$ cat src/rtl/bcd_ascii_pkg.sv
// bcd_ascii_pkg
// Shared types and helpers for the BCD-to-ASCII character serializer.
//   state_t         : serializer FSM states
//   ASCII_*         : character codes used by the serializer
//   digit_to_ascii  : maps one BCD digit to its ASCII character ('?' if > 9)
package bcd_ascii_pkg;

    typedef enum logic [1:0] {
        IDLE = 2'd0,
        EMIT = 2'd1,
        TERM = 2'd2
    } state_t;

    localparam logic [7:0] ASCII_ZERO  = 8'h30;
    localparam logic [7:0] ASCII_LF    = 8'h0A;
    localparam logic [7:0] ASCII_QMARK = 8'h3F;

    function automatic logic [7:0] digit_to_ascii(input logic [3:0] d);
        logic [7:0] c;
        if (d <= 4'd9) begin
            c = ASCII_ZERO + {4'h0, d};
        end else begin
            c = ASCII_QMARK;
        end
        return c;
    endfunction

endpackage

$ cat src/rtl/leading_digit_finder.sv
// leading_digit_finder
// Combinational priority encoder over a packed BCD digit vector.
//   bcd     : packed digits, digit 0 least significant
//   index   : position of the most significant nonzero digit (0 if all zero)
//   invalid : high if any digit is greater than 9
module leading_digit_finder #(
    parameter int unsigned NDIGITS = 10,
    localparam int unsigned IW = (NDIGITS > 1) ? $clog2(NDIGITS) : 1
) (
    input  logic [NDIGITS-1:0][3:0] bcd,
    output logic [IW-1:0]           index,
    output logic                    invalid
);

    // Ascending scan: the last nonzero digit seen is the most significant one.
    always_comb begin
        index   = '0;
        invalid = 1'b0;
        for (int unsigned i = 0; i < NDIGITS; i++) begin
            if (bcd[i] != 4'd0) begin
                index = IW'(i);
            end
            if (bcd[i] > 4'd9) begin
                invalid = 1'b1;
            end
        end
    end

endmodule

$ cat src/rtl/bcd_ascii_serializer.sv
// bcd_ascii_serializer
// Captures a BCD digit vector on Load, suppresses leading zeros and streams
// the remaining digits as ASCII over a valid/ready handshake, optionally
// followed by a line feed.
//   Clock     : rising-edge clock
//   Reset     : synchronous active-high reset
//   Load      : one-cycle capture strobe for BCD (ignored while Busy)
//   BCD       : packed digits, digit 0 least significant
//   Char      : current ASCII character (registered)
//   CharValid : Char is valid (registered)
//   CharReady : sink accepts Char
//   Busy      : a number is being streamed
//   Done      : one-cycle pulse after the final character transfers
//   Error     : captured number contained a digit greater than 9
//   Overrun   : one-cycle pulse after a Load arrived while Busy
module bcd_ascii_serializer
    import bcd_ascii_pkg::*;
#(
    parameter int unsigned NDIGITS = 10,
    parameter bit          TERM_EN = 1'b1
) (
    input  logic                    Clock,
    input  logic                    Reset,
    input  logic                    Load,
    input  logic [NDIGITS-1:0][3:0] BCD,
    output logic [7:0]              Char,
    output logic                    CharValid,
    input  logic                    CharReady,
    output logic                    Busy,
    output logic                    Done,
    output logic                    Error,
    output logic                    Overrun
);

    localparam int unsigned IW = (NDIGITS > 1) ? $clog2(NDIGITS) : 1;

    state_t                  state_q, state_d;
    logic [NDIGITS-1:0][3:0] digits_q, digits_d;
    logic [IW-1:0]           index_q, index_d;
    logic [IW-1:0]           index_dec;
    logic [7:0]              char_q, char_d;
    logic                    valid_q, valid_d;
    logic                    error_q, error_d;
    logic                    done_q, done_d;
    logic                    overrun_q, overrun_d;
    logic [IW-1:0]           lead_index;
    logic                    lead_invalid;
    logic                    xfer;

    leading_digit_finder #(
        .NDIGITS(NDIGITS)
    ) u_finder (
        .bcd     (BCD),
        .index   (lead_index),
        .invalid (lead_invalid)
    );

    assign xfer      = valid_q & CharReady;
    assign index_dec = index_q - 1'b1;

    // Char is registered, so the next character is looked up one step ahead:
    // on load from the incoming vector, on each transfer from index-1.
    always_comb begin
        state_d   = state_q;
        digits_d  = digits_q;
        index_d   = index_q;
        char_d    = char_q;
        valid_d   = valid_q;
        error_d   = error_q;
        done_d    = 1'b0;
        overrun_d = 1'b0;
        unique case (state_q)
            IDLE: begin
                if (Load) begin
                    digits_d = BCD;
                    index_d  = lead_index;
                    error_d  = lead_invalid;
                    char_d   = digit_to_ascii(BCD[lead_index]);
                    valid_d  = 1'b1;
                    state_d  = EMIT;
                end
            end
            EMIT: begin
                overrun_d = Load;
                if (xfer) begin
                    if (index_q != '0) begin
                        index_d = index_dec;
                        char_d  = digit_to_ascii(digits_q[index_dec]);
                    end else if (TERM_EN) begin
                        char_d  = ASCII_LF;
                        state_d = TERM;
                    end else begin
                        char_d  = 8'h00;
                        valid_d = 1'b0;
                        done_d  = 1'b1;
                        state_d = IDLE;
                    end
                end
            end
            TERM: begin
                overrun_d = Load;
                if (xfer) begin
                    char_d  = 8'h00;
                    valid_d = 1'b0;
                    done_d  = 1'b1;
                    state_d = IDLE;
                end
            end
            default: begin
                state_d = IDLE;
                valid_d = 1'b0;
                char_d  = 8'h00;
            end
        endcase
    end

    always_ff @(posedge Clock) begin
        if (Reset) begin
            state_q   <= IDLE;
            digits_q  <= '0;
            index_q   <= '0;
            char_q    <= 8'h00;
            valid_q   <= 1'b0;
            error_q   <= 1'b0;
            done_q    <= 1'b0;
            overrun_q <= 1'b0;
        end else begin
            state_q   <= state_d;
            digits_q  <= digits_d;
            index_q   <= index_d;
            char_q    <= char_d;
            valid_q   <= valid_d;
            error_q   <= error_d;
            done_q    <= done_d;
            overrun_q <= overrun_d;
        end
    end

    assign Char      = char_q;
    assign CharValid = valid_q;
    assign Busy      = (state_q != IDLE);
    assign Done      = done_q;
    assign Error     = error_q;
    assign Overrun   = overrun_q;

endmodule

$ cat config.mk
export PLATFORM = asap7
export DESIGN_NAME = bcd_ascii_serializer
export DESIGN_NICKNAME = d
export VERILOG_FILES = /design/src/rtl/bcd_ascii_pkg.sv /design/src/rtl/leading_digit_finder.sv /design/src/rtl/bcd_ascii_serializer.sv
export SDC_FILE = /design/constraint.sdc
export NUM_CORES = 1
export LEC_CHECK = 0
export ABC_AREA = 0
export BUFFER_PORTS_ARGS = -buffer_cell BUFx2_ASAP7_75t_R
export CORE_UTILIZATION = 62
export CORNER = BC
export CTS_CLUSTER_SIZE = 25
export DETAILED_ROUTE_END_ITERATION = 12
export HOLD_SLACK_MARGIN = 3.0
export MAX_ROUTING_LAYER = M5
export PLACE_DENSITY = 0.87
export SLEW_MARGIN = 40
export SYNTH_ARGS = -nofsm -noshare
export SYNTH_HDL_FRONTEND = slang
export SYNTH_SLANG_ARGS = --single-unit
export TNS_END_PERCENT = 10
$ cat constraint.sdc
# times in ps, capacitances in fF
create_clock -name Clock -period 420 [get_ports Clock]
set_input_delay 84 -clock Clock [delete_from_list [all_inputs] [get_ports Clock]]
set_output_delay 84 -clock Clock [all_outputs]
set_load 1 [all_outputs]
$ cat asap7_excerpts/config.mk
# Excerpt of asap7/config.mk
# The design's config.mk overrides what is set with ?=.
export DONT_USE_CELLS          = *x1p*_ASAP7* *xp*_ASAP7*
export DONT_USE_CELLS          += SDF* ICG*
export IO_PLACER_H             ?= M4
export IO_PLACER_V             ?= M5
export MIN_ROUTING_LAYER       ?= M2
export MIN_CLK_ROUTING_LAYER   ?= M4
export MAX_ROUTING_LAYER       ?= M7
$ cat asap7_excerpts/tech.lef
# Excerpt of asap7/lef/asap7_tech_1x_201209.lef
LAYER M2
  TYPE ROUTING ;
  DIRECTION HORIZONTAL ;
  WIDTH 0.018 ;
  PITCH 0.045 0.036 ;
END M2
LAYER M3
  TYPE ROUTING ;
  DIRECTION VERTICAL ;
  PITCH 0.036 ;
  WIDTH 0.018 ;
END M3
LAYER M4
  TYPE ROUTING ;
  DIRECTION HORIZONTAL ;
  PITCH 0.048 ;
  WIDTH 0.024 ;
END M4
LAYER M5
  TYPE ROUTING ;
  DIRECTION VERTICAL ;
  PITCH 0.048 ;
  WIDTH 0.024 ;
END M5
LAYER M6
  TYPE ROUTING ;
  DIRECTION HORIZONTAL ;
  PITCH 0.064 ;
  WIDTH 0.032 ;
END M6
LAYER M7
  TYPE ROUTING ;
  DIRECTION VERTICAL ;
  PITCH 0.064 ;
  WIDTH 0.032 ;
  TYPE ROUTING ;
  DIRECTION VERTICAL ;
END M7
# Excerpt of asap7/lef/asap7sc7p5t_28_R_1x_220121a.lef
SITE asap7sc7p5t
  CLASS CORE ;
  SIZE 0.054 BY 0.270 ;
END asap7sc7p5t
$ cat asap7_excerpts/setRC.tcl
# Excerpt of asap7/setRC.tcl
# Resistance in kohm and capacitance in fF, per um of wire. Final timing uses extracted values instead.
set_layer_rc -layer M2 -resistance 4.62311E-02 -capacitance 1.84542E-01
set_layer_rc -layer M3 -resistance 3.63251E-02 -capacitance 1.53955E-01
set_layer_rc -layer M4 -resistance 2.03083E-02 -capacitance 1.89434E-01
set_layer_rc -layer M5 -resistance 1.93005E-02 -capacitance 1.71593E-01
set_layer_rc -layer M6 -resistance 1.18619E-02 -capacitance 1.76146E-01
set_layer_rc -layer M7 -resistance 1.25311E-02 -capacitance 1.47030E-01
set_wire_rc -signal -resistance 3.23151E-02 -capacitance 1.73323E-01
set_wire_rc -clock -resistance 5.13971E-02 -capacitance 1.44549E-01
$ cat asap7_excerpts/cells.lib
/* An excerpt, not the whole library; the values are those that the flow read. Cells: for some kinds
   of gate, the type with the most instances after synthesis of the first run. It also covers part
   of the worst setup path after synthesis of the first run. Some of that path's arcs have their
   delay table, in full. Units and nominal conditions, the same in each file, are given once. Other
   cells, attributes and tables are omitted. */
/* asap7/lib/NLDM/asap7sc7p5t_AO_RVT_FF_nldm_211120.lib.gz */
library (asap7sc7p5t_AO_RVT_FF_nldm_211120) {
  delay_model : table_lookup;
  capacitive_load_unit (1,ff);
  leakage_power_unit : "1pW";
  time_unit : "1ps";
  voltage_unit : "1V";
  nom_temperature : 0;
  nom_voltage : 0.77;
  operating_conditions (PVT_0P77V_0C) {
    process : 1;
    temperature : 0;
    voltage : 0.77;
  }
  lu_table_template (delay_template_7x7_x1) {
    variable_1 : input_net_transition;
    variable_2 : total_output_net_capacitance;
  }
  cell (AOI211x1_ASAP7_75t_R) {
    area : 0.17496;
    pin (Y) {
      direction : output;
      function : "(!A1 * !B * !C) + (!A2 * !B * !C)";
      max_capacitance : 46.08;
      timing () {
        related_pin : "A2";
        timing_sense : negative_unate;
        timing_type : combinational;
        cell_fall (delay_template_7x7_x1) {
          index_1 ("5, 10, 20, 40, 80, 160, 320");
          index_2 ("0.72, 1.44, 2.88, 5.76, 11.52, 23.04, 46.08");
          values ( \
            "11.5848, 14.623, 20.5179, 32.0951, 55.1416, 101.084, 192.863", \
            "12.9055, 16.0339, 21.8739, 33.5663, 56.4637, 102.451, 194.296", \
            "15.9487, 18.989, 24.9554, 36.5249, 59.4617, 105.434, 197.262", \
            "20.3911, 24.2984, 31.0471, 42.5583, 65.7453, 111.368, 203.131", \
            "26.3775, 31.3689, 39.9187, 54.432, 78.178, 124.305, 215.386", \
            "34.8888, 41.1086, 52.2104, 70.7175, 100.757, 149.335, 240.781", \
            "47.3526, 55.2242, 69.1501, 92.2718, 131.704, 193.328, 291.891" \
          );
        }
      }
    }
    pin (A1) {
      direction : input;
      capacitance : 0.91577;
      rise_capacitance : 0.9071;
      fall_capacitance : 0.91577;
    }
    pin (A2) {
      direction : input;
      capacitance : 0.997;
      rise_capacitance : 0.981187;
      fall_capacitance : 0.997;
    }
    pin (B) {
      direction : input;
      capacitance : 0.975073;
      rise_capacitance : 0.958762;
      fall_capacitance : 0.975073;
    }
    pin (C) {
      direction : input;
      capacitance : 1.05968;
      rise_capacitance : 1.05968;
      fall_capacitance : 1.05803;
    }
  }
}
/* asap7/lib/NLDM/asap7sc7p5t_OA_RVT_FF_nldm_211120.lib.gz */
library (asap7sc7p5t_OA_RVT_FF_nldm_211120) {
  lu_table_template (delay_template_7x7_x1) {
    variable_1 : input_net_transition;
    variable_2 : total_output_net_capacitance;
  }
  cell (OA211x2_ASAP7_75t_R) {
    area : 0.11664;
    leakage_power () {
      value : 109.87;
    }
    pin (Y) {
      direction : output;
      function : "(A1 * B * C) + (A2 * B * C)";
      max_capacitance : 92.16;
    }
    pin (A1) {
      direction : input;
      capacitance : 0.541166;
      rise_capacitance : 0.536639;
      fall_capacitance : 0.541166;
    }
    pin (A2) {
      direction : input;
      capacitance : 0.570419;
      rise_capacitance : 0.570067;
      fall_capacitance : 0.570419;
    }
    pin (B) {
      direction : input;
      capacitance : 0.437017;
      rise_capacitance : 0.437017;
      fall_capacitance : 0.430291;
    }
    pin (C) {
      direction : input;
      capacitance : 0.447261;
      rise_capacitance : 0.447261;
      fall_capacitance : 0.439142;
    }
  }
  cell (OAI21x1_ASAP7_75t_R) {
    area : 0.11664;
    pin (Y) {
      direction : output;
      function : "(!A1 * !A2) + (!B)";
      max_capacitance : 46.08;
      timing () {
        related_pin : "A1";
        timing_sense : negative_unate;
        timing_type : combinational;
        cell_rise (delay_template_7x7_x1) {
          index_1 ("5, 10, 20, 40, 80, 160, 320");
          index_2 ("0.72, 1.44, 2.88, 5.76, 11.52, 23.04, 46.08");
          values ( \
            "7.6241, 9.54004, 13.247, 20.5936, 35.1885, 64.3767, 122.719", \
            "9.12952, 11.0154, 14.7337, 22.0504, 36.7651, 65.9289, 124.215", \
            "11.6419, 13.9745, 17.9575, 25.3339, 39.8842, 68.9281, 127.262", \
            "15.0582, 18.0923, 23.2044, 31.831, 46.4458, 75.3441, 133.735", \
            "19.9028, 23.8258, 30.5066, 41.588, 58.9753, 88.3953, 146.111", \
            "27.3357, 32.2726, 40.6349, 55.1452, 78.124, 113.971, 172.629", \
            "39.0794, 45.3435, 56.0742, 74.0835, 104.022, 150.002, 223.298" \
          );
        }
      }
    }
    pin (A1) {
      direction : input;
      capacitance : 1.23921;
      rise_capacitance : 1.23921;
      fall_capacitance : 1.22492;
    }
    pin (A2) {
      direction : input;
      capacitance : 1.07892;
      rise_capacitance : 1.07761;
      fall_capacitance : 1.07892;
    }
    pin (B) {
      direction : input;
      capacitance : 1.37889;
      rise_capacitance : 1.37827;
      fall_capacitance : 1.37889;
    }
  }
}
/* asap7/lib/NLDM/asap7sc7p5t_SIMPLE_RVT_FF_nldm_211120.lib.gz */
library (asap7sc7p5t_SIMPLE_RVT_FF_nldm_250407) {
  cell (NAND2x1_ASAP7_75t_R) {
    area : 0.08748;
    cell_leakage_power : 73.0228;
    leakage_power () {
      value : 73.0228;
    }
    pin (Y) {
      direction : output;
      function : "(!A) + (!B)";
      max_capacitance : 46.08;
    }
    pin (A) {
      direction : input;
      capacitance : 1.07898;
      rise_capacitance : 1.07898;
      fall_capacitance : 1.04531;
    }
    pin (B) {
      direction : input;
      capacitance : 1.08055;
      rise_capacitance : 1.07894;
      fall_capacitance : 1.08055;
    }
  }
}
/* asap7/lib/NLDM/asap7sc7p5t_SEQ_RVT_FF_nldm_220123.lib */
library (asap7sc7p5t_SEQ_RVT_FF_nldm_220123) {
  cell (DFFHQNx1_ASAP7_75t_R) {
    area : 0.2916;
    leakage_power () {
      value : 150.698;
    }
    pin (QN) {
      direction : output;
      function : "IQN";
      max_capacitance : 46.08;
    }
    pin (CLK) {
      direction : input;
      capacitance : 0.52201;
      rise_capacitance : 0.517449;
      fall_capacitance : 0.52201;
    }
    pin (D) {
      direction : input;
      capacitance : 0.62135;
      rise_capacitance : 0.62135;
      fall_capacitance : 0.619256;
    }
    ff (IQN,IQNN) {
      clocked_on : "CLK";
      next_state : "!D";
    }
  }
}
Use of the excerpt's cells after synthesis of the first run
- instances and area (cell ; count ; area of all instances (µm²)):
    DFFHQNx1 ; 55 ; 16.038
    NAND2x1 ; 52 ; 4.549
    OA211x2 ; 51 ; 5.949
    OAI21x1 ; 4 ; 0.467
    AOI211x1 ; 3 ; 0.525
    other types (32) ; 218 ; 21.433
    all cells ; 383 ; 48.960

Slew, load and delay along the worst setup path after synthesis of the first run
No wires, ideal clock.
- path type: input port to flip-flop
- arrival at the input port: 84.0 ps
- arc by arc (cell ; timing arc ; edge in and out ; input transition (ps) ; fanout ; load (fF) ; arc delay (ps)):
    OR4x1 ; D -> Y ; fall -> fall ; 0.0 ; 4 ; 3.67 ; 34.5
    NOR2x1 ; A -> Y ; fall -> rise ; 24.5 ; 1 ; 0.93 ; 10.9
    AOI221x1 ; B2 -> Y ; rise -> fall ; 11.6 ; 5 ; 3.47 ; 22.7
    OAI21x1 ; A1 -> Y ; fall -> rise ; 42.2 ; 2 ; 1.91 ; 20.1
    BUFx6f ; A -> Y ; rise -> rise ; 24.7 ; 10 ; 8.01 ; 19.0
    BUFx12f ; A -> Y ; rise -> rise ; 11.8 ; 10 ; 6.02 ; 13.8
    AO221x1 ; A2 -> Y ; rise -> rise ; 7.3 ; 1 ; 0.98 ; 21.1
    AOI211x1 ; A2 -> Y ; rise -> fall ; 11.2 ; 4 ; 3.31 ; 24.0
    OA222x2 ; C1 -> Y ; fall -> fall ; 39.2 ; 1 ; 2.22 ; 34.7
    NOR2x2 ; B -> Y ; fall -> rise ; 12.3 ; 1 ; 0.62 ; 6.6
- data arrival time: 291.3 ps
- data required time: 404.8 ps
- path slack: 113.5 ps

==> flow_summary.yaml, run 1 <==
min_path:
  hold_path_class: "reg2reg"
worst_setup_path:
  cp-end-kind: "register"
  path_cells: "BUFx2 > OR4x1 > NOR2x1 > AOI221x1 > OAI21x1 > AO21x1 > AO221x1 > AOI211x1 > OR3x1 > NAND2x2"
  cp_data_required_time_ps: 453
  cp-start-kind: "input port"
  arrival_ps: 341
  critical-path-top-delay-family: "compound AO/OA/AOI/OAI gates"
  cp_slowest_stage_delay_ps: 54
  crit_buf_inv: 1
  critical_path_class: "in2reg"
  crit_slowest_cell: "OAI21x1"
  critPathMaxFanout: 20
detailed_routing:
  wl_m4_um: 98
  vias: 3764
  wl_per_cell_um: 2.14
  wl_m2_um: 412
  drc: 0
  drt_iter0_drc: 155
  wl_m3_um: 500
  drt_first_pass_iters: 4
  drt_wl_total_um: 1040
  antenna_left: 0
  viasPerCell: 7.76
floorplan:
  die_area_um2: 119
  pin_count: 57
  chipHeight_um: 10.9
  fp-row-count: 32
  fp.dieW_um: 10.9
  core-area_um2: 76.5
  initial_core_util_pct: 64.0
placed_design:
  dpl.hpwl_um: 811
  portBuffers: 54
  place_congestion: 0.607
grt:
  first_global_vias: 3434
  grt_max_degree: 50
  grt-ovfl-total: 0
  grt_pass1_wl_um: 1660
  grt_use_total_pct: 13.8
power:
  p_per_area_nw_per_um2: 8960
  p_seq_share_pct: 49.0
  p_comb_share_pct: 30.4
  power_leakage_nw: 32.4
  p_int_mw: 0.334
  swShare_pct: 30.1
  p_sw_mw: 0.144
  clockPowerShare_pct: 20.7
  vdd_drop_max_v: 0.00254
sta:
  timing.final.crit_share_pct: 73.3
  relSlewSlack_pct: 57.2
  min_period_ps: 308
  setup_viol: 0
  holdWs_ps: 47.0
  clock_skew_ps: 3.81
  hold_viol: 0
  timing.fmax_mhz: 3250
  worstMarginPinSlew_ps: 137
  rsz0062_at_grt: "false"
  fin_tns_setup_ps: 0
  drv_slew: 0
final_layout:
  syn_to_final_growth_pct: 9.11
  fillers: 398
  drive_above_1_share_pct: 48.0
  regArea_um2: 16.0
  n_antenna_cell: 0
  multiInputGateArea_um2: 29.6
  layout.nets: 465
synthesis:
  synthArstFlopShare_pct: 0
  avgSynthCellArea_um2: 0.128
  synthesis.area_um2: 49.0
  synth_ff_type: "DFFHQNx1"
  synth_sequential_area_ratio_pct: 32.8
  synthDistinctLibCells: 37
  synth_seq_cells: 55
  yosysWarnings: 1
  syn_inst: 383
status:
  status: "finished clean"
clock_network:
  cts-htree-levels: 2
  cts_tree: "built"
  clock-sinks: 55
  clock_latency_ps: 43
  cts-resized-gates: 0
  path_clk_slew_ps: 33
  postCtsSetupBuffers: 0
  clock_tree.buffer_depth: 2
  cts_inserted_buffers: 5
  holdBufCountCts: 0
  clock-root-buffer: "BUFx2"
run:
  max-cap-violations: 0
worst min-delay path, delay by kind of cell (launching register included):
family / cells / cell delay, ps
simple gates: 2 / 19
flops: 1 / 43
registers in the layout (all words and copies together) (netlist names):
name and cells:
Overrun 1, CharValid 1, digits_q 40, state_q 2
Done 1, Char 5, index_q 4, Error 1
path summary, 6_finish.rpt:
check | slack (ps) | cells past startpoint | endpoint | from
min | 47 | 2 | Error$_SDFFE_PP0P_ | Error$_SDFFE_PP0P_
max reg2reg | 130 | 9 | Char[1]$_SDFFE_PP0P_ | index_q[1]$_SDFFE_PP0P_
max | 112 | 10 | Char[2]$_SDFFE_PP0P_ | BCD[23]
min reg2reg | 47 | 2 | Error$_SDFFE_PP0P_ | Error$_SDFFE_PP0P_
cells in the final DEF, fill, tap and decap left out, types with 2 or more instances in the layout:
cell      Yosys  final
TIELOx1       1      2
OR4x2         2      2
OA22x2       10     10
BUFx2        20     59
AO221x2       3      3
AOI21x1       2      2
NAND2x1      52     52
OR3x1         9      9
NOR2x1       14     14
AND3x1        6      6
AO21x1       26     26
OA211x2      51     51
OA222x2       9      9
OAI21x1       4      4
AND2x2       34     34
INVx1        21     21
AOI211x1      3      3
OR2x4         2      2
OR2x2         3      3
OA21x2       21     21
OR4x1        10     10
OAI22x1       3      3
DFFHQNx1     55     55
AO221x1       6      6
stage by stage:
step | util [%] | setup WS (ps) | instances | cell area [µm²] | power [mW]
6_report | 69.8 | 112 | 485 | 53.4 | 0.479
5_1_grt | 69.8 | 104 | 485 | 53.4 | 0.490
4_1_cts | 69.8 | 114 | 485 | 53.4 | 0.477
3_5_place_dp | 68.9 | 65.1 | 478 | 52.7 | 0.385
3_3_place_gp | 68.9 | 70.3 | 478 | 52.7 | 0.383
2_1_floorplan | - | 114 | 384 | 49.0 | 0.359
power by group through the flow:
stage	logic, mW	registers [mW]	clock network [mW]
6_report	0.145	0.234	0.0989
5_1_grt	0.150	0.235	0.104
4_1_cts	0.144	0.234	0.0993
3_5_place_dp	0.144	0.241	0
3_3_place_gp	0.142	0.241	0
2_1_floorplan	0.122	0.237	0
Yosys cell counts, drive strengths merged, types with 4 or more instances:
master | count | share of area [%]
AND2 | 34 | 6.1
AND3 | 6 | 1.1
AO21 | 26 | 4.6
AO221 | 9 | 2.8
BUF | 26 | 4.8
DFFHQN | 55 | 33
INV | 22 | 2.0
NAND2 | 53 | 9.6
NOR2 | 15 | 2.8
OA21 | 21 | 4.4
OA211 | 51 | 12
OA22 | 10 | 3.0
OA222 | 9 | 3.2
OAI21 | 4 | 0.95
OR2 | 5 | 1.0
OR3 | 9 | 1.6
OR4 | 12 | 2.6
metal layers:
metal | global-route usage (%) | vias up | part of all wire [%]
M1 | - | 1473 | -
M2 | 25.7 | 1991 | 40
M3 | 21.0 | 271 | 48
M4 | 2.31 | 29 | 9.4
M5 | 2.40 | 0 | 2.7
M6 | - | 0 | 0
M7 | - | - | 0
kinds of logic after synthesis:
logic type      after synthesis  synth area share (%)
flops                        55                  32.8
simple gates                138                  25.8
other cells                   1                0.0893
compound gates              140                  34.2
xor+xnor                      1                 0.328
buf+inv                      48                  6.76
area by class of cell:
class	count	area share (%)
clock buffers	7	1.34
well taps	64	3.49
repair buffers	56	7.81
multi-input cells	279	55.3
tie cells	2	0.164
flip-flops and latches	55	30.0
inverters	22	1.83
(Power assumes the default switching activity.)
==> run 2: changes to the inputs <==
--- a/config.mk
+++ b/config.mk
@@ -7,13 +7,13 @@
 export LEC_CHECK = 0
 export ABC_AREA = 0
 export BUFFER_PORTS_ARGS = -buffer_cell BUFx2_ASAP7_75t_R
-export CORE_UTILIZATION = 62
+export CORE_UTILIZATION = 52
 export CORNER = BC
 export CTS_CLUSTER_SIZE = 25
 export DETAILED_ROUTE_END_ITERATION = 12
 export HOLD_SLACK_MARGIN = 3.0
 export MAX_ROUTING_LAYER = M5
-export PLACE_DENSITY = 0.87
+export PLACE_DENSITY = 0.78
 export SLEW_MARGIN = 40
 export SYNTH_ARGS = -nofsm -noshare
 export SYNTH_HDL_FRONTEND = slang
==> constraint.sdc (replaced) <==
# times in ps, capacitances in fF
create_clock -name Clock -period 261 [get_ports Clock]
set_input_delay 52.2 -clock Clock [delete_from_list [all_inputs] [get_ports Clock]]
set_output_delay 52.2 -clock Clock [all_outputs]
set_load 1 [all_outputs]
==> run 2 against run 1 <==
Effect of this change: via count increased by 7.0%; worst hold slack got worse by 24 ps; sequential power increased by 60%; non-clock buffer count increased by 61; core utilization decreased by 5.2 points; critical path depth decreased by 1; clock-buffer cell count increased by 1; global-route usage decreased by 0.73 points; critical path type is now reg2reg; largest power group unchanged.
==> flow_summary.yaml, run 2 (synthesized netlist as in run 1, its figures left out) <==
status:
  status: "finished clean"
power:
  power_leakage_nw: 37.9
  p_sw_mw: 0.240
  p_int_mw: 0.556
  swShare_pct: 30.1
  clockPowerShare_pct: 20.5
  finalPower_mw: 0.796
  vdd_drop_max_v: 0.00385
  p_per_area_nw_per_um2: 13500
  p_seq_share_pct: 47.0
  p_comb_share_pct: 32.6
run:
  max-cap-violations: 0
clock_network:
  clock_latency_ps: 43
  cts-resized-gates: 0
  cts_inserted_buffers: 5
  clock_tree.buffer_depth: 2
  holdBufCountCts: 0
  cts_tree: "built"
  clock-root-buffer: "BUFx2"
  clock-sinks: 55
  path_clk_slew_ps: 35
  postCtsSetupBuffers: 0
  cts-htree-levels: 2
min_path:
  hold_path_class: "in2reg"
sta:
  timing.final.crit_share_pct: 97.6
  relSlewSlack_pct: 80.2
  drv_slew: 0
  min_period_ps: 255
  timing.fmax_mhz: 3930
  worstMarginPinSlew_ps: 63.4
  holdWs_ps: 22.5
  setup_viol: 0
  rsz0062_at_grt: "false"
  layout_setup_ws_ps: 6.28
  hold_viol: 0
  clock_skew_ps: 5.06
placed_design:
  place_congestion: 0.659
  dp_slack_ps: -23.8
  dpl.hpwl_um: 905
  portBuffers: 54
  placed_cells: 545
  placed_cell_area_um2: 58.3
final_layout:
  stdcell_area_um2: 59.0
  drive_above_1_share_pct: 54.7
  final_cell_mix: "61 x BUFx2, 61 x BUFx3, 55 x DFFHQNx1, 52 x NAND2x1, 51 x OA211x2"
  top_register: "digits_q"
  largest_reg_flops: 40
  layout.nets: 526
  syn_to_final_growth_pct: 20.5
  n_antenna_cell: 0
  final-instance-count-excl-fill: 553
detailed_routing:
  drt_iter0_drc: 161
  drt_wl_total_um: 1110
  drt_first_pass_iters: 4
  antenna_left: 0
  drc: 0
  wl_m2_um: 424
  wl_per_cell_um: 2.01
  viasPerCell: 7.28
  wl_m4_um: 95
  wl_m3_um: 557
  vias: 4026
worst_setup_path:
  r2r_slack_ps: 6
  critical-path-top-delay-family: "compound AO/OA/AOI/OAI gates"
  arrival_ps: 290
  critical_path_class: "reg2reg"
  path_cells: "BUFx3 > NAND2x1 > OA222x2 > AO21x1 > OA22x2 > OA211x2 > OA22x2 > OA22x2 > NAND2x1"
  cpMostUsedCell: "OA22x2"
  cp-start-kind: "register"
  crit_buf_inv: 1
  cp-end-kind: "register"
  cp_slowest_stage_delay_ps: 64
  critPathMaxFanout: 9
  cp_data_required_time_ps: 296
  crit_slowest_cell: "DFFHQNx1"
floorplan:
  chipHeight_um: 11.7
  initial_core_util_pct: 53.6
  die_area_um2: 137
  pin_count: 57
  fp.dieW_um: 11.7
  fp-row-count: 35
  core-area_um2: 91.3
grt:
  first_global_vias: 3782
  grt_pass1_wl_um: 1780
  grt_max_degree: 30
  grt-ovfl-total: 0
  grt_use_total_pct: 13.1
==> run 2: changes by cell type in the layout (fill, tap and decap cells not counted) <==
cell,before,now
BUFx3,1,61
BUFx2,59,61
BUFx4f,1,0
BUFx6f,1,2
==> run 2: metal layers <==
metal | GRT usage, % | vias to the layer above | share of wire (%)
M1 | - | 1596 | -
M2 | 23.0 | 2164 | 38
M3 | 21.1 | 234 | 50
M4 | 2.06 | 32 | 8.5
M5 | 2.31 | 0 | 3.1
M6 | - | 0 | 0
M7 | - | - | 0
==> run 2: layout make-up <==
| class | instances | area, µm² |
|---|---|---|
| repair buffers | 117 | 9.56 |
| well taps | 70 | 2.04 |
| multi-input cells | 279 | 29.6 |
| tie cells | 2 | 0.0875 |
| inverters | 22 | 0.977 |
| flip-flops and latches | 55 | 16.0 |
| clock buffers | 8 | 0.744 |
| fillers | 522 | 32.3 |
==> run 2: stage by stage <==
stage          setup TNS (ps)  utilization (%)
2_1_floorplan           -15.3                -
3_3_place_gp            -74.3             63.8
3_5_place_dp            -88.7             63.8
4_1_cts                     0             64.6
5_1_grt                     0             64.6
6_report                    0             64.6
==> run 2: power by group through the flow <==
stage,Sequential [mW],Combinational [mW],Clock [mW]
floorplan,0.381,0.196,0
global placement,0.385,0.255,0
detailed placement,0.385,0.258,0
CTS,0.374,0.259,0.163
global route,0.375,0.269,0.172
finish,0.374,0.259,0.163
==> run 2: worst reg2reg max path: cells and delay by family (launching register included) <==
family	cells	stage delay, ps
AO/OA/AOI/OAI	6	129
buffers and inverters	1	24
flip-flops	1	64
AND/OR/NAND/NOR	2	32
==> run 2: path summary, 6_finish.rpt <==
path | cells after the start | endpoint | from
max reg2reg | 9 | Char[1]$_SDFFE_PP0P_ | index_q[0]$_SDFFE_PP0P_
min | 2 | state_q[1]$_SDFFE_PP0P_ | Reset
max | 9 | Char[1]$_SDFFE_PP0P_ | index_q[0]$_SDFFE_PP0P_
min reg2reg | 2 | Error$_SDFFE_PP0P_ | Error$_SDFFE_PP0P_
==> run 3: changes to the inputs <==
--- a/config.mk
+++ b/config.mk
@@ -6,11 +6,11 @@
 export NUM_CORES = 1
 export LEC_CHECK = 0
 export ABC_AREA = 0
-export BUFFER_PORTS_ARGS = -buffer_cell BUFx2_ASAP7_75t_R
-export CORE_UTILIZATION = 52
+export CORE_UTILIZATION = 57
 export CORNER = BC
 export CTS_CLUSTER_SIZE = 25
 export DETAILED_ROUTE_END_ITERATION = 12
+export DONT_BUFFER_PORTS = 1
 export HOLD_SLACK_MARGIN = 3.0
 export MAX_ROUTING_LAYER = M5
 export PLACE_DENSITY = 0.78
==> run 3 against run 2 <==
Effect of this change: clock skew fell by 0.38 ps; wire length down 5.4%; sequential share of layout area up 3.7 points; maximum frequency is 2.2% higher; global-route usage grew 0.37 points; critical path depth unchanged; design area is 12% lower; critical path type unchanged; highest routed layer unchanged.
==> flow_summary.yaml, run 3 (synthesized netlist as in run 1, its figures left out) <==
detailed_routing:
  antenna_left: 0
  wl_per_cell_um: 2.28
  drt_wl_total_um: 1050
  drt_iter0_drc: 112
  drc: 0
  vias: 3630
  drt_first_pass_iters: 4
  viasPerCell: 7.87
power:
  power_leakage_nw: 33.1
  vdd_drop_max_v: 0.00347
  finalPower_mw: 0.727
  p_per_area_nw_per_um2: 14000
placed_design:
  portBuffers: 0
  place_congestion: 0.663
  dpl.hpwl_um: 830
  placed_cells: 452
  placed_cell_area_um2: 51.2
sta:
  relSlewSlack_pct: 77.1
  hold_viol: 0
  setup_viol: 0
  clock_skew_ps: 4.67
  timing.final.crit_share_pct: 95.5
  fin_tns_setup_ps: 0
  timing.fmax_mhz: 4010
  drv_slew: 0
  rsz0062_at_grt: "false"
  worstMarginPinSlew_ps: 73.3
  holdWs_ps: 8.56
  min_period_ps: 249
final_layout:
  largest_reg_flops: 40
  final_cell_mix: "55 x DFFHQNx1, 52 x NAND2x1, 51 x OA211x2, 34 x AND2x2, 26 x AO21x1"
  drive_above_1_share_pct: 44.3
  syn_to_final_growth_pct: 5.96
  stdcell_area_um2: 51.9
  top_register: "digits_q"
  final-instance-count-excl-fill: 461
  layout_commonest_cell: "DFFHQNx1"
  n_antenna_cell: 0
  layout.nets: 436
clock_network:
  path_clk_slew_ps: 35
  clock-root-buffer: "BUFx2"
  cts-htree-levels: 2
  clock_tree.buffer_depth: 2
  clock_latency_ps: 45
  cts_inserted_buffers: 5
  cts-resized-gates: 0
  cts_tree: "built"
  clock-sinks: 55
grt:
  grt_pass1_wl_um: 1650
  use_m2_pct: 23.5
  grt-ovfl-total: 0
  grt-busiest-layer: "M2"
  m4_usage_pct: 4.17
  grt_use_total_pct: 13.4
  grt_use_m3_pct: 19.9
  first_global_vias: 3261
  grt_max_degree: 27
min_path:
  whs_path_depth: 2
  hold_path_class: "in2reg"
  whs_endpoint: "Done$_SDFF_PP0_"
  min_from: "Reset"
run:
  max-cap-violations: 0
worst_setup_path:
  cp_data_required_time_ps: 296
  critPathMaxFanout: 9
  cp-end-kind: "register"
  cp-start-kind: "register"
  reg2reg_depth: 9
  critical_path_class: "reg2reg"
  r2r_start: "index_q[1]$_SDFFE_PP0P_"
  r2r-end: "Char[1]$_SDFFE_PP0P_"
  arrival_ps: 284
  r2r_slack_ps: 12
floorplan:
  fp-row-count: 34
  pin_count: 57
  die_area_um2: 127
  initial_core_util_pct: 57.8
  chipHeight_um: 11.3
  fp.dieW_um: 11.3
  core-area_um2: 84.8
status:
  status: "finished clean"
[run 3: cell count changes in the layout (fill, tap and decap cells not counted), sizes merged]
cell,change
INV,+2
BUF,-92
[run 3: worst max-delay path by stage]
| stage | startpoint | endpoint | slack [ps] | cells past startpoint |
|---|---|---|---|---|
| 2_1_floorplan | BCD[23] | Char[2]$_SDFFE_PP0P_ | -6 | 10 |
| 3_3_place_gp | BCD[23] | Char[2]$_SDFFE_PP0P_ | -6 | 10 |
| 3_5_place_dp | BCD[23] | Char[3]$_SDFFE_PP0P_ | -9 | 10 |
| 4_1_cts | index_q[1]$_SDFFE_PP0P_ | Char[1]$_SDFFE_PP0P_ | 11 | 9 |
| 5_1_grt | index_q[1]$_SDFFE_PP0P_ | Char[1]$_SDFFE_PP0P_ | 6 | 9 |
| 6_report | index_q[1]$_SDFFE_PP0P_ | Char[1]$_SDFFE_PP0P_ | 12 | 9 |
[run 3: final cells by class]
class	instances	area, µm²
Sequential cell	55	16.0
Clock inverter	2	0.146
Timing Repair Buffer	27	2.64
Tie cell	2	0.0875
Fill cell	452	32.9
Multi-Input combinational cell	279	29.6
Tap cell	68	1.98
Clock buffer	6	0.437
Inverter	22	0.977
[run 3: report_power, final]
group | internal, mW | leakage [nW] | total [mW] | switching (mW)
combinational | 0.115 | 23.8 | 0.214 | 0.0990
clock | 0.0359 | 0.359 | 0.140 | 0.104
sequential | 0.352 | 8.86 | 0.373 | 0.0208
total | 0.503 | 33.1 | 0.727 | 0.223
[run 3: routing by layer]
layer	vias to the layer above	wire, µm	share of wire [%]
M1	1416	-	-
M3	236	493	47
M6	0	0	0
M4	37	124	12
M2	1941	389	37
M7	-	0	0
M5	0	45	4.3
[run 3: worst max-delay path, stage by stage (launching register included)]
cell and delay, ps:
DFFHQNx1 53, INVx1 23, NAND2x1 27, OA222x2 27
AO21x1 16, OA22x2 19, OA211x2 26, OA22x2 19
OA22x2 19, NAND2x1 9
[run 3: what timing repair did]
item                                    in CTS  in global routing
setup buffers                                0                  0
hold buffers                                 1                  0
endpoints found under the setup margin       0                  0
endpoints found under the hold margin        3                  0
[run 3: per-stage QoR]
stage	setup WS [ps]	utilization (%)
floorplan	-6.36	-
global placement	-6.08	60.4
detailed placement	-8.55	60.4
CTS	11.2	61.2
global route	5.63	61.2
finish	11.7	61.2
